**config.mk**
```make
export PLATFORM = ihp-sg13g2
export DESIGN_NAME = serial_addsub_flat
export DESIGN_NICKNAME = d
export VERILOG_FILES = /design/src/rtl/serial_addsub_pkg.sv /design/src/rtl/serial_addsub_if.sv /design/src/rtl/serial_addsub_fa.sv /design/src/rtl/serial_addsub.sv /design/src/flat_wrapper.sv
export SDC_FILE = /design/constraint.sdc
export NUM_CORES = 1
export LEC_CHECK = 0
export ABC_AREA = 1
export BUFFER_PORTS_ARGS = -buffer_cell sg13g2_buf_2
export CELL_PAD_IN_SITES_DETAIL_PLACEMENT = 1
export CELL_PAD_IN_SITES_GLOBAL_PLACEMENT = 1
export CORE_MARGIN = 18
export CORE_UTILIZATION = 39
export DETAILED_ROUTE_END_ITERATION = 8
export GPL_TIMING_DRIVEN = 0
export PLACE_DENSITY = 0.86
export SKIP_CTS_REPAIR_TIMING = 1
export SLEW_MARGIN = 20
export SYNTH_ARGS = -nofsm -noshare
export SYNTH_HDL_FRONTEND = slang
export SYNTH_SLANG_ARGS = --single-unit
export TNS_END_PERCENT = 50
```
**constraint.sdc**
```tcl
create_clock -name clk -period 0.8 [get_ports clk]
set_input_delay 0.08 -clock clk [delete_from_list [all_inputs] [get_ports clk]]
set_output_delay 0.08 -clock clk [all_outputs]
set_load 0.02 [all_outputs]
```
**src/rtl/serial_addsub_pkg.sv**
```systemverilog
// ---------------------------------------------------------------------------
// serial_addsub_pkg
//   Shared definitions for the bit-serial adder/subtractor.
//   - state_e   : FSM state encoding (IDLE, RUN, DONE)
//   - cnt_width : width of the bit counter, sized so it can hold WIDTH itself
// ---------------------------------------------------------------------------
package serial_addsub_pkg;

    typedef enum logic [1:0] {
        ST_IDLE = 2'd0,
        ST_RUN  = 2'd1,
        ST_DONE = 2'd2
    } state_e;

    localparam int WIDTH_MIN = 2;
    localparam int WIDTH_MAX = 32;

    // Counter must reach WIDTH without wrapping, hence WIDTH+1 codes.
    function automatic int cnt_width(input int w);
        return $clog2(w + 1);
    endfunction

endpackage

```
**src/rtl/serial_addsub_if.sv**
```systemverilog
// ---------------------------------------------------------------------------
// serial_addsub_if
//   Request/result bundle for serial_addsub.
//   master (requester): drives start, sub, a, b; observes busy, done,
//                       result, c_out, overflow.
//   slave  (engine)   : the reverse.
// ---------------------------------------------------------------------------
interface serial_addsub_if #(
    parameter int WIDTH = 8
);
    logic             start;
    logic             sub;
    logic [WIDTH-1:0] a;
    logic [WIDTH-1:0] b;
    logic             busy;
    logic             done;
    logic [WIDTH-1:0] result;
    logic             c_out;
    logic             overflow;

    modport master (
        output start, sub, a, b,
        input  busy, done, result, c_out, overflow
    );

    modport slave (
        input  start, sub, a, b,
        output busy, done, result, c_out, overflow
    );
endinterface

```
**src/rtl/serial_addsub_fa.sv**
```systemverilog
// ---------------------------------------------------------------------------
// FullAdder
//   Single-bit full adder cell used by the serial datapath.
//   a_i, b_i : operand bits
//   c_i      : carry in
//   s_o      : sum bit
//   co_o     : carry out
// ---------------------------------------------------------------------------
module FullAdder (
    input  logic a_i,
    input  logic b_i,
    input  logic c_i,
    output logic s_o,
    output logic co_o
);
    assign s_o  = a_i ^ b_i ^ c_i;
    assign co_o = (a_i & b_i) | (c_i & (a_i ^ b_i));
endmodule

```
**src/rtl/serial_addsub.sv**
```systemverilog
// ---------------------------------------------------------------------------
// serial_addsub
//   Bit-serial two's complement adder/subtractor, one bit per clock, LSB
//   first, through a single full-adder cell.
//   clk   : clock, all state on rising edge
//   rst_n : asynchronous active-low reset
//   bus   : serial_addsub_if.slave
//           start/sub/a/b sampled in IDLE only; busy high in RUN and DONE;
//           done pulses for one cycle with result/c_out/overflow valid,
//           which then hold until the next accepted start.
//   Timing: start sampled at edge 0, WIDTH RUN cycles (edges 1..WIDTH),
//   DONE in the cycle ending at edge WIDTH+1, next start at edge WIDTH+2.
// ---------------------------------------------------------------------------
module serial_addsub
    import serial_addsub_pkg::*;
#(
    parameter int WIDTH = 8
) (
    input  logic           clk,
    input  logic           rst_n,
    serial_addsub_if.slave bus
);
    localparam int                CNT_W = cnt_width(WIDTH);
    localparam logic [CNT_W-1:0]  LAST  = CNT_W'(WIDTH - 1);

    state_e           state_q, state_d;
    logic [WIDTH-1:0] a_q,   a_d;
    logic [WIDTH-1:0] b_q,   b_d;
    logic [WIDTH-1:0] res_q, res_d;
    logic             carry_q, carry_d;
    logic             ovf_q,   ovf_d;
    logic [CNT_W-1:0] cnt_q,   cnt_d;

    logic             fa_s, fa_co;

    // The only arithmetic in the block: one bit per RUN cycle.
    FullAdder u_fa (
        .a_i  (a_q[0]),
        .b_i  (b_q[0]),
        .c_i  (carry_q),
        .s_o  (fa_s),
        .co_o (fa_co)
    );

    // FSM state register
    always_ff @(posedge clk or negedge rst_n) begin
        if (!rst_n) state_q <= ST_IDLE;
        else        state_q <= state_d;
    end

    // Datapath registers
    always_ff @(posedge clk or negedge rst_n) begin
        if (!rst_n) begin
            a_q     <= '0;
            b_q     <= '0;
            res_q   <= '0;
            carry_q <= 1'b0;
            ovf_q   <= 1'b0;
            cnt_q   <= '0;
        end else begin
            a_q     <= a_d;
            b_q     <= b_d;
            res_q   <= res_d;
            carry_q <= carry_d;
            ovf_q   <= ovf_d;
            cnt_q   <= cnt_d;
        end
    end

    // Next-state and datapath control
    always_comb begin
        state_d = state_q;
        a_d     = a_q;
        b_d     = b_q;
        res_d   = res_q;
        carry_d = carry_q;
        ovf_d   = ovf_q;
        cnt_d   = cnt_q;

        unique case (state_q)
            ST_IDLE: begin
                if (bus.start) begin
                    // Subtraction is a + ~b + 1: invert B and seed carry with 1.
                    a_d     = bus.a;
                    b_d     = bus.b ^ {WIDTH{bus.sub}};
                    carry_d = bus.sub;
                    res_d   = '0;
                    ovf_d   = 1'b0;
                    cnt_d   = '0;
                    state_d = ST_RUN;
                end
            end

            ST_RUN: begin
                a_d     = a_q >> 1;
                b_d     = b_q >> 1;
                // Sum enters at the MSB so after WIDTH shifts bit 0 sits at LSB.
                res_d   = {fa_s, res_q[WIDTH-1:1]};
                carry_d = fa_co;
                cnt_d   = cnt_q + 1'b1;
                if (cnt_q == LAST) begin
                    // carry_q is the carry into the MSB on this cycle.
                    ovf_d   = carry_q ^ fa_co;
                    state_d = ST_DONE;
                end
            end

            ST_DONE: begin
                state_d = ST_IDLE;
            end

            default: begin
                state_d = ST_IDLE;
            end
        endcase
    end

    assign bus.busy     = (state_q != ST_IDLE);
    assign bus.done     = (state_q == ST_DONE);
    assign bus.result   = res_q;
    assign bus.c_out    = carry_q;
    assign bus.overflow = ovf_q;

endmodule

```
**src/flat_wrapper.sv**
```systemverilog
// flat-port wrapper written by rule: the top's interface ports become plain ports
module serial_addsub_flat import serial_addsub_pkg::*;
#(
    parameter int WIDTH = 8
)
  (clk, rst_n, bus_start, bus_sub, bus_a, bus_b, bus_busy, bus_done, bus_result, bus_c_out, bus_overflow);
  serial_addsub_if #(.WIDTH(WIDTH)) bus_i ();
  input  logic clk;
  input  logic rst_n;
  input wire logic [$bits(bus_i.start)-1:0] bus_start;
  input wire logic [$bits(bus_i.sub)-1:0] bus_sub;
  input wire logic [$bits(bus_i.a)-1:0] bus_a;
  input wire logic [$bits(bus_i.b)-1:0] bus_b;
  output wire logic [$bits(bus_i.busy)-1:0] bus_busy;
  output wire logic [$bits(bus_i.done)-1:0] bus_done;
  output wire logic [$bits(bus_i.result)-1:0] bus_result;
  output wire logic [$bits(bus_i.c_out)-1:0] bus_c_out;
  output wire logic [$bits(bus_i.overflow)-1:0] bus_overflow;
  assign bus_i.start = bus_start;
  assign bus_i.sub = bus_sub;
  assign bus_i.a = bus_a;
  assign bus_i.b = bus_b;
  assign bus_busy = bus_i.busy;
  assign bus_done = bus_i.done;
  assign bus_result = bus_i.result;
  assign bus_c_out = bus_i.c_out;
  assign bus_overflow = bus_i.overflow;
  serial_addsub #(.WIDTH(WIDTH)) u_core (.clk(clk), .rst_n(rst_n), .bus(bus_i));
endmodule
```
==> metrics.cfg, run 1 <==
[pwr]
power_per_cell_area_nw_per_um2=1970
ir_drop_uv=15900
leakage_nw=198

[placement]
port_buffers=30
dpl_worst_slack_ns=-0.511
placed_cell_area_um2=3220
gp_congestion=0.487
dpl.hpwl_mm=4.65

[setup_path]
worst_setup_path_end_kind=flip-flop
timing.rr.end=u_core.b_q[5]$_DFFE_PN0P_
rr_startpoint=u_core.state_q[0]$_DFFE_PN0P_
critPathRequiredTime_ns=0.90
worstRegToRegCells=7
cp_data_arrival_time_ns=1.08
crit_chain=o21ai_1 > buf_4 > buf_16 > buf_16 > buf_16 > nand2_1 > o21ai_1
reg2reg_slack_ns=-0.19
cpMaxStageDelayCell=dfrbpq_2
critPathMaxFanout=8
setup.worst_path.start_class=flip-flop
path_common_cell=buf_16
worstSetupPathType=reg2reg
slowest_delay_ns=0.23

[sta]
worst_slack_ns=-0.188
fin_crit_sh_pct=123
rsz0062_at_grt=true
setup_tns_ns=-3.85
worst_pin_slew_ns=0.240
skew_ns=0.00359
fmax_mhz=1010
fin_crit_ns=0.988
drv_fanout=0
setup_violations=33
slew_headroom_pct=90.4
maxSlewViolCount=0
hold_violations=0

[min_path]
whs_path_depth=3
worstHoldEndpoint=u_core.a_q[7]$_DFFE_PN0P_
min_from=bus_a[7]
holdCritPathClass=in2reg

[synth]
synth_area_um2=2850
ys_warn_count=1
synth_seq_cells=32
ys_seq_area_share_pct=55.1
syn_avg_cell_area_um2=16.1
synthCells=177
syn_nets=197
yosysUniqueCellTypes=20

[routing]
avgViaCountPerCell=5.92
drt-total-wl_mm=7.11
wire_per_inst_um=28.1
num_vias=1497
firstDrtPassIters=4
antenna_left=0
drtIter0Drc=76
drt_drc_violations_left=0

[global_routing]
top_usage_layer=Metal2
grt_util_metal3_pct=9.51
grt_pass1_wl_mm=9.37
overflow=0
grtUsagemetal2_pct=15.2
grt_antenna_before_repair=0
grt_start_max_net_pins=9
grt_pass1_vias=1471
grtUsageTotal_pct=6.07
use_metal4_pct=0.195

[clock_network]
cts_max_level=3
cts.path.max_buffers=2
numCtsBuffers=9
cts.clk_slew.worst_paths_ns=0.04
tritoncts=built
clkSinkCount=32
cts_root_buffer=buf_4
insertion_delay_ns=0.22

[cells_and_area]
stdcell_area_um2=4030
nNetsFinal=275
antenna_cells=0
drive_above_1_share_pct=36.8
area_growth_pct=41.5

[floorplan]
die_h_um=121
rows=22
nWellTaps=0
die-area_um2=14700
fp.dieW_um=121
start_util_pct=40.3
ios=32
core_region_area_um2=7070

[outcome]
violations=setup timing
run_status=finished with violations

[flow_run]
maxCapViolCount=0

==> per-layer routing <==
metal	part of all wire [%]	wire length, um
Metal5	0	0
Metal4	1.3	91
Metal3	41	2880
Metal2	58	4140
==> cells by family (layout without fill, tap and decap cells) <==
| group | after synthesis | count (layout) | share of synthesized area (%) |
|---|---|---|---|
| compound gates | 51 | 51 | 16.9 |
| buf+inv | 29 | 105 | 8.86 |
| simple gates | 58 | 58 | 15.6 |
| flops | 32 | 32 | 55.1 |
| xor+xnor | 7 | 7 | 3.57 |
==> state kept, by name (all words and copies together) (netlist names) <==
signal               flops
u_core.bus.result        8
u_core.a_q               8
u_core.bus.c_out         1
u_core.state_q           2
u_core.b_q               8
u_core.bus.overflow      1
u_core.cnt_q             4
==> critical path, delay by kind of cell (launching register included) <==
family,cells,cell delay [ns]
buffers and inverters,4,0.37
flip-flops,1,0.23
AO/OA/AOI/OAI,2,0.20
AND/OR/NAND/NOR,1,0.06
==> cells in the final DEF, fill, tap and decap left out, types with 6 or more instances in the layout <==
master    Yosys  routed
buf_2         4      32
dfrbpq_1     32      30
o21ai_1      28      28
buf_1         0      24
inv_1        18      18
nand2_2       1      18
nand2_1      32      15
a21oi_1      15      13
nor2_1       16      12
buf_4         2      11
buf_8         3      10
buf_16        0       8
a22oi_1       7       7
xor2_1        7       7
nor2_2        2       6
==> per-stage QoR <==
stage / hold slack (ns) / utilization [%] / total power, mW / instances
5_1_grt: 0.0461 / 57.0 / 8.32 / 253
3_5_place_dp: 0.264 / 45.6 / 5.71 / 221
3_3_place_gp: 0.254 / 44.1 / 5.50 / 207
6_report: 0.0536 / 57.0 / 7.93 / 253
2_1_floorplan: 0.177 / - / 4.93 / 177
4_1_cts: 0.0307 / 47.4 / 6.51 / 230
==> synthesized netlist by cell type <==
cell type | count | area, um^2
nand2_2 | 1 | 10.9
a22oi_1 | 7 | 75.9
nor2b_1 | 1 | 9.07
xor2_1 | 7 | 102
nand2_1 | 32 | 232
inv_2 | 1 | 7.26
buf_8 | 3 | 70.8
inv_1 | 18 | 98.0
a21oi_1 | 15 | 136
nand2b_1 | 1 | 9.07
a21oi_2 | 1 | 14.5
dfrbpq_1 | 32 | 1570
buf_4 | 2 | 29.0
nand3_1 | 3 | 27.2
inv_4 | 1 | 10.9
buf_2 | 4 | 36.3
nor2_1 | 16 | 116
nor3_1 | 2 | 18.1
nor2_2 | 2 | 21.8
o21ai_1 | 28 | 254
==> area by class of cell <==
type	count	area (um^2)
plain buffers	9	223
clock buffers	9	131
fillers	465	3040
inverters	20	116
multi-input cells	116	1120
flip-flops and latches	32	1570
repair buffers	67	869
==> report_power, final <==
| group | total, mW | internal, mW | switching, mW |
|---|---|---|---|
| clock network | 0.791 | 0.411 | 0.380 |
| logic | 3.53 | 1.89 | 1.64 |
| registers | 3.60 | 3.24 | 0.363 |
==> how the worst max path moves through the flow <==
stage | end | slack [ns] | startpoint | cells after the start
finish | u_core.b_q[5]$_DFFE_PN0P_ | -0.19 | u_core.state_q[0]$_DFFE_PN0P_ | 7
global route | u_core.b_q[5]$_DFFE_PN0P_ | -0.24 | u_core.state_q[0]$_DFFE_PN0P_ | 7
CTS | u_core.bus.result[5]$_DFFE_PN0P_ | -0.54 | u_core.state_q[0]$_DFFE_PN0P_ | 7
detailed placement | u_core.b_q[6]$_DFFE_PN0P_ | -0.51 | u_core.state_q[0]$_DFFE_PN0P_ | 7
global placement | u_core.bus.overflow$_DFFE_PN0P_ | -0.10 | u_core.state_q[0]$_DFFE_PN0P_ | 6
floorplan | u_core.b_q[5]$_DFFE_PN0P_ | 0.009 | u_core.state_q[0]$_DFFE_PN0P_ | 5
Power figures use the tool's default switching activity.
==> inputs of run 2 (changes only) <==
--- a/config.mk
+++ b/config.mk
@@ -6,7 +6,7 @@
 export NUM_CORES = 1
 export LEC_CHECK = 0
 export ABC_AREA = 1
-export BUFFER_PORTS_ARGS = -buffer_cell sg13g2_buf_2
+export BUFFER_PORTS_ARGS = -buffer_cell sg13g2_buf_4
 export CELL_PAD_IN_SITES_DETAIL_PLACEMENT = 1
 export CELL_PAD_IN_SITES_GLOBAL_PLACEMENT = 1
 export CORE_MARGIN = 18
==> constraint.sdc (replaced) <==
create_clock -name clk -period 0.9 [get_ports clk]
set_input_delay 0.09 -clock clk [delete_from_list [all_inputs] [get_ports clk]]
set_output_delay 0.09 -clock clk [all_outputs]
set_load 0.02 [all_outputs]
==> run 2 against run 1 <==
- the run still ends with setup timing unresolved
- register-to-register slack better by 0.09 ns
- clock power down 8.0%
- fmax down 1.1%
- critical path type unchanged
==> metrics.cfg, run 2 (synthesis results as in run 1) <==
[outcome]
run_status=finished with violations
violations=setup timing

[cells_and_area]
stdcell_area_um2=4130  ; +2.6%
final_cell_mix=buf_4, dfrbpq_1, o21ai_1
drive_above_1_share_pct=32.3  ; -4.5 points
final_common_cell=buf_4
utilization_pct=58.5  ; +1.5 points
antenna_cells=0  ; unchanged
area_growth_pct=45.2
nNetsFinal=276  ; +0.36%
final.fill_count=449  ; -3.4%

[global_routing]
grt_pass1_wl_mm=9.54  ; +1.8%
grt_antenna_before_repair=0  ; unchanged
overflow=0  ; unchanged
grtUsageTotal_pct=6.15  ; +0.085 points
grt_start_max_net_pins=9  ; unchanged
grt_pass1_vias=1413  ; -3.9%

[clock_network]
clkSinkCount=32  ; unchanged
cts_root_buffer=buf_4
cts.path.max_buffers=2  ; unchanged
numCtsBuffers=9  ; unchanged
tritoncts=built
cts_max_level=3  ; unchanged
cts.clk_slew.worst_paths_ns=0.04  ; about the same
insertion_delay_ns=0.23  ; about the same

[setup_path]
setup.worst_path.start_class=flip-flop
worst_setup_path_end_kind=flip-flop
reg2reg_slack_ns=-0.1  ; +0.09 ns
path_common_cell=buf_16
cpMaxStageDelayCell=dfrbpq_2
slowest_delay_ns=0.22  ; about the same
critPathRequiredTime_ns=1.01  ; +0.11 ns
cp.buffers_inverters=4  ; unchanged
cp_data_arrival_time_ns=1.10  ; +0.02 ns
worstSetupPathType=reg2reg
critPathMaxFanout=6  ; -2
crit_chain=o21ai_1 > buf_4 > buf_16 > buf_16 > buf_1 > a22oi_1
cp_top_family=buffers and inverters

[pwr]
power_per_cell_area_nw_per_um2=1710  ; -13%
leakage_nw=195  ; -1.6%
ir_drop_uv=13800  ; -13%

[sta]
worst_slack_ns=-0.0991  ; +0.0886 ns
fin_crit_sh_pct=111  ; -12 points
fin_crit_ns=0.999  ; +0.0114 ns
slew_headroom_pct=89.1  ; -1.3 points
hold_violations=0  ; unchanged
setup_tns_ns=-1.00  ; +2.85 ns
fmax_mhz=1000  ; -1.1%
maxSlewViolCount=0  ; unchanged
skew_ns=0.00626  ; +0.00267 ns
drv_fanout=0  ; unchanged
setup_violations=22  ; -33%
worst_pin_slew_ns=0.273  ; +0.0323 ns
rsz0062_at_grt=true
holdWs_ns=0.0615  ; +0.00797 ns

[routing]
num_vias=1484  ; -0.87%
drt-total-wl_mm=7.05  ; -0.91%
drt_drc_violations_left=0  ; unchanged
drtIter0Drc=94  ; +24%
firstDrtPassIters=4  ; unchanged
antenna_left=0  ; unchanged
avgViaCountPerCell=5.84  ; -1.3%
wire_per_inst_um=27.7  ; -1.3%

[floorplan]
die-area_um2=14700  ; unchanged
die_h_um=121  ; unchanged
fp.dieW_um=121  ; unchanged
start_util_pct=40.3  ; unchanged
rows=22  ; unchanged
core_region_area_um2=7070  ; unchanged
nWellTaps=0  ; unchanged
ios=32  ; unchanged

[placement]
port_buffers=30  ; unchanged
gp_congestion=0.488  ; +0.21%
dpl_worst_slack_ns=-0.425  ; +0.0858 ns
dpl.hpwl_mm=4.69  ; +0.99%
placed_cell_area_um2=3380  ; +5.1%

[min_path]
holdCritPathClass=in2reg

[flow_run]
maxCapViolCount=0  ; unchanged

-- run 2: worst paths after layout --
kind	start	endpoint	depth (start not counted)
max	u_core.state_q[0]$_DFFE_PN0P_	u_core.a_q[4]$_DFFE_PN0P_	6
min	bus_a[0]	u_core.a_q[0]$_DFFE_PN0P_	3
max reg2reg	u_core.state_q[0]$_DFFE_PN0P_	u_core.a_q[4]$_DFFE_PN0P_	6
min reg2reg	u_core.cnt_q[2]$_DFFE_PN0P_	u_core.cnt_q[2]$_DFFE_PN0P_	2
max in group asynchronous	rst_n	u_core.b_q[2]$_DFFE_PN0P_	3
min in group asynchronous	rst_n	u_core.cnt_q[1]$_DFFE_PN0P_	2
-- run 2: area by class of cell --
class / count / area (um^2) / area share [%]
sequential: 32 / 1570 / 38.0
inverter: 20 / 116 / 2.81
buffer: 9 / 232 / 5.62
timing repair buffer: 68 / 1000 / 24.2
multi-input combinational: 116 / 1080 / 26.2
clock buffer: 9 / 131 / 3.16
-- run 2: per-layer routing --
| layer | wire, um | track usage (%) |
|---|---|---|
| Metal3 | 2950 | 9.23 |
| Metal2 | 3970 | 16.0 |
| Metal4 | 128 | 0.228 |
| Metal5 | 0 | 0 |
-- run 2: worst register-to-register path: stages, from the launching register on --
cell	delay, ns
dfrbpq_2	0.22
o21ai_1	0.18
buf_4	0.17
buf_16	0.08
buf_16	0.07
buf_1	0.09
a22oi_1	0.08
-- run 2: through the flow --
step,std cells,total power [mW]
floorplan,177,4.38
finish,254,7.05
CTS,230,5.90
detailed placement,221,5.18
global placement,207,5.00
global route,254,7.40
-- run 2: report_power, final --
part / internal [mW] / total (mW) / switching, mW
logic: 1.70 / 3.13 / 1.43
clock network: 0.365 / 0.728 / 0.362
registers: 2.88 / 3.19 / 0.314
==> inputs of run 3 (changes only) <==
--- a/config.mk
+++ b/config.mk
@@ -18,5 +18,6 @@
 export SLEW_MARGIN = 20
 export SYNTH_ARGS = -nofsm -noshare
 export SYNTH_HDL_FRONTEND = slang
+export SYNTH_HIERARCHICAL = 1
 export SYNTH_SLANG_ARGS = --single-unit
 export TNS_END_PERCENT = 50
==> run 3 against run 2 <==
- the run still ends with setup timing unresolved
- flip-flop and latch count unchanged
- critical path depth up 1
- sequential power down 1%
- register-to-register slack better by 0.07 ns
- fmax up 7.5%
- cell area down 2.3%
- largest cell class unchanged
- cell count up 2.0%
- clock skew down 0.0010 ns
- core utilization down 2.0 points
- critical endpoint is now u_core/bus.c_out$_DFFE_PN0P_
==> metrics.cfg, run 3 <==
[outcome]
run_status=finished with violations
violations=setup timing

[setup_path]
crit_chain=o21ai_1 > buf_4 > inv_4 > buf_8 > buf_8 > nor2_1 > a21oi_1
setup.worst_path.start_class=flip-flop
reg2reg_slack_ns=-0.03  ; +0.07 ns
worstSetupPathType=reg2reg
worstRegToRegCells=7  ; +1
cpMaxStageDelayCell=dfrbpq_2
cp.buffers_inverters=4  ; unchanged
path_common_cell=buf_8
critPathMaxFanout=8  ; +2
timing.rr.end=u_core/bus.c_out$_DFFE_PN0P_
rr_startpoint=u_core/state_q[0]$_DFFE_PN0P_
cp_data_arrival_time_ns=1.03  ; -0.07 ns
worst_setup_path_end_kind=flip-flop
critical_path_depth=7  ; +1
cp_top_family=buffers and inverters
slowest_delay_ns=0.20  ; -0.02 ns
critPathRequiredTime_ns=1.00  ; about the same

[synth]
synthCells=192  ; +8.5%
ys_seq_area_share_pct=53.8  ; -1.2 points
syn_nets=212  ; +7.6%
synth_ff_type=dfrbpq_1
synth_area_leaders=dfrbpq_1, nand2_1, a21oi_1
synthTopCellsByCount=nand2_1, dfrbpq_1, a21oi_1, inv_1, nor2_1
synth_seq_cells=32  ; unchanged
yosysUniqueCellTypes=16  ; -20%
syn_avg_cell_area_um2=15.2  ; -5.7%
synth_area_um2=2910  ; +2.3%
yosysTopAreaCell=dfrbpq_1
ys_warn_count=5  ; +4
synth_top_cell_area_share_pct=53.8  ; -1.2 points
yosysMostFrequentCell=nand2_1

[min_path]
whs_path_depth=3  ; unchanged
holdCritPathClass=in2reg
worstHoldEndpoint=u_core/a_q[7]$_DFFE_PN0P_
min_from=bus_a[7]

[pwr]
leakage_nw=199  ; +1.9%
ir_drop_uv=14700  ; +6.1%
power_per_cell_area_nw_per_um2=1720  ; +0.79%

[routing]
drtIter0Drc=88  ; -6.4%
drt-total-wl_mm=7.12  ; +1.0%
drt_drc_violations_left=0  ; unchanged
num_vias=1483  ; -0.067%
antenna_left=0  ; unchanged
wire_per_inst_um=27.5  ; -0.93%
firstDrtPassIters=4  ; unchanged
avgViaCountPerCell=5.73  ; -2.0%

[clock_network]
cts_root_buffer=buf_4
numCtsBuffers=9  ; unchanged
tritoncts=built
insertion_delay_ns=0.23  ; about the same
cts.path.max_buffers=2  ; unchanged
cts.clk_slew.worst_paths_ns=0.04  ; about the same
clkSinkCount=32  ; unchanged
cts_max_level=3  ; unchanged

[sta]
maxSlewViolCount=0  ; unchanged
fmax_mhz=1080  ; +7.5%
fin_crit_sh_pct=103  ; -7.7 points
holdWs_ns=0.0399  ; -0.0216 ns
worst_slack_ns=-0.0294  ; +0.0697 ns
slew_headroom_pct=89.7  ; +0.63 points
rsz0062_at_grt=true
setup_violations=3  ; -86%
fin_crit_ns=0.929  ; -0.0697 ns
setup_tns_ns=-0.0483  ; +0.952 ns
drv_fanout=0  ; unchanged
worst_pin_slew_ns=0.257  ; -0.0157 ns
hold_violations=0  ; unchanged
skew_ns=0.00524  ; -0.00102 ns

[cells_and_area]
area_growth_pct=38.7
final_cell_mix=nand2_1, buf_4, dfrbpq_1
final.fill_count=486  ; +8.2%
final_common_cell=nand2_1
nNetsFinal=281  ; +1.8%
antenna_cells=0  ; unchanged
drive_above_1_share_pct=36.3  ; +4.0 points

[placement]
dpl.hpwl_mm=4.63  ; -1.4%
gp_congestion=0.462  ; -5.4%
port_buffers=30  ; unchanged

[floorplan]
nWellTaps=0  ; unchanged
fp.dieW_um=122  ; +0.80%
die_h_um=122  ; +0.80%
ios=32  ; unchanged
die-area_um2=15000  ; +1.6%
start_util_pct=40.8  ; +0.46 points
rows=22  ; unchanged
core_region_area_um2=7150  ; +1.1%

[flow_run]
maxCapViolCount=0  ; unchanged

[global_routing]
grt_antenna_before_repair=0  ; unchanged
grt_pass1_vias=1522  ; +7.7%
overflow=0  ; unchanged
grt_start_max_net_pins=9  ; unchanged
grt_pass1_wl_mm=10.0  ; +5.1%
grtUsageTotal_pct=6.12  ; -0.033 points

## run 3: cell types whose count changed after synthesis, moves of 7 or more
cell | previous run | this run
nand2_1 | 32 | 50
nand3_1 | 3 | 12
a22oi_1 | 7 | 0
xor2_1 | 7 | 0
nand2b_1 | 1 | 9
o21ai_1 | 28 | 14
xnor2_1 | 0 | 9
## run 3: per-stage QoR
step                      utilization, %  cells  area, um^2  power (mW)  setup slack, ns
after floorplan                        -    192        2910        4.41            0.103
after global placement              46.9    222        3350        5.04         -0.00869
after detailed placement            48.3    236        3450        5.24           -0.336
after CTS                           50.1    245        3580        5.98           -0.364
after global routing                56.5    259        4040        7.36          -0.0738
final                               56.5    259        4040        6.94          -0.0294
## run 3: layout make-up
type	instances	area, um^2	area share [%]
Clock buffer	9	131	3.23
Multi-Input combinational cell	132	1220	30.3
Buffer	9	174	4.31
Inverter	19	125	3.10
Sequential cell	32	1580	39.0
Timing Repair Buffer	58	807	20.0
## run 3: worst reg2reg max path, stage delays in order, from the launching register on
cell,delay (ns)
dfrbpq_2,0.20
o21ai_1,0.11
buf_4,0.16
inv_4,0.04
buf_8,0.08
buf_8,0.09
nor2_1,0.08
a21oi_1,0.05
## run 3: cells by family (layout without fill, tap and decap cells)
| kind of cell | after synthesis | count (layout) | synth area share, % |
|---|---|---|---|
| DFF | 32 | 32 | 53.8 |
| and+or+nand+nor | 91 | 91 | 24.5 |
| xor gates and xnor gates | 9 | 9 | 4.49 |
| AOI/OAI and AO/OA | 32 | 32 | 9.97 |
| buffers and inverters | 28 | 95 | 7.17 |
## run 3: worst max-delay path by stage
stage,startpoint,end
final,u_core/state_q[0]$_DFFE_PN0P_,u_core/bus.c_out$_DFFE_PN0P_
after CTS,u_core/state_q[0]$_DFFE_PN0P_,u_core/bus.c_out$_DFFE_PN0P_
after global placement,u_core/state_q[0]$_DFFE_PN0P_,u_core/bus.overflow$_DFFE_PN0P_
after floorplan,u_core/bus.c_out$_DFFE_PN0P_,u_core/bus.overflow$_DFFE_PN0P_
after global routing,u_core/state_q[0]$_DFFE_PN0P_,u_core/bus.c_out$_DFFE_PN0P_
after detailed placement,u_core/state_q[0]$_DFFE_PN0P_,u_core/bus.c_out$_DFFE_PN0P_
## run 3: layer usage
layer   GRT usage [%]  vias up  wire length (um)
Metal3           9.41       29              2710
Metal2           15.8      688              4180
Metal1              -      766                 -
Metal5              0        -                 0
Metal4         0.0617        0               230
## run 3: power breakdown
group,internal [mW],switching (mW)
sequential,2.85,0.293
combinational,1.55,1.52
clock,0.365,0.352
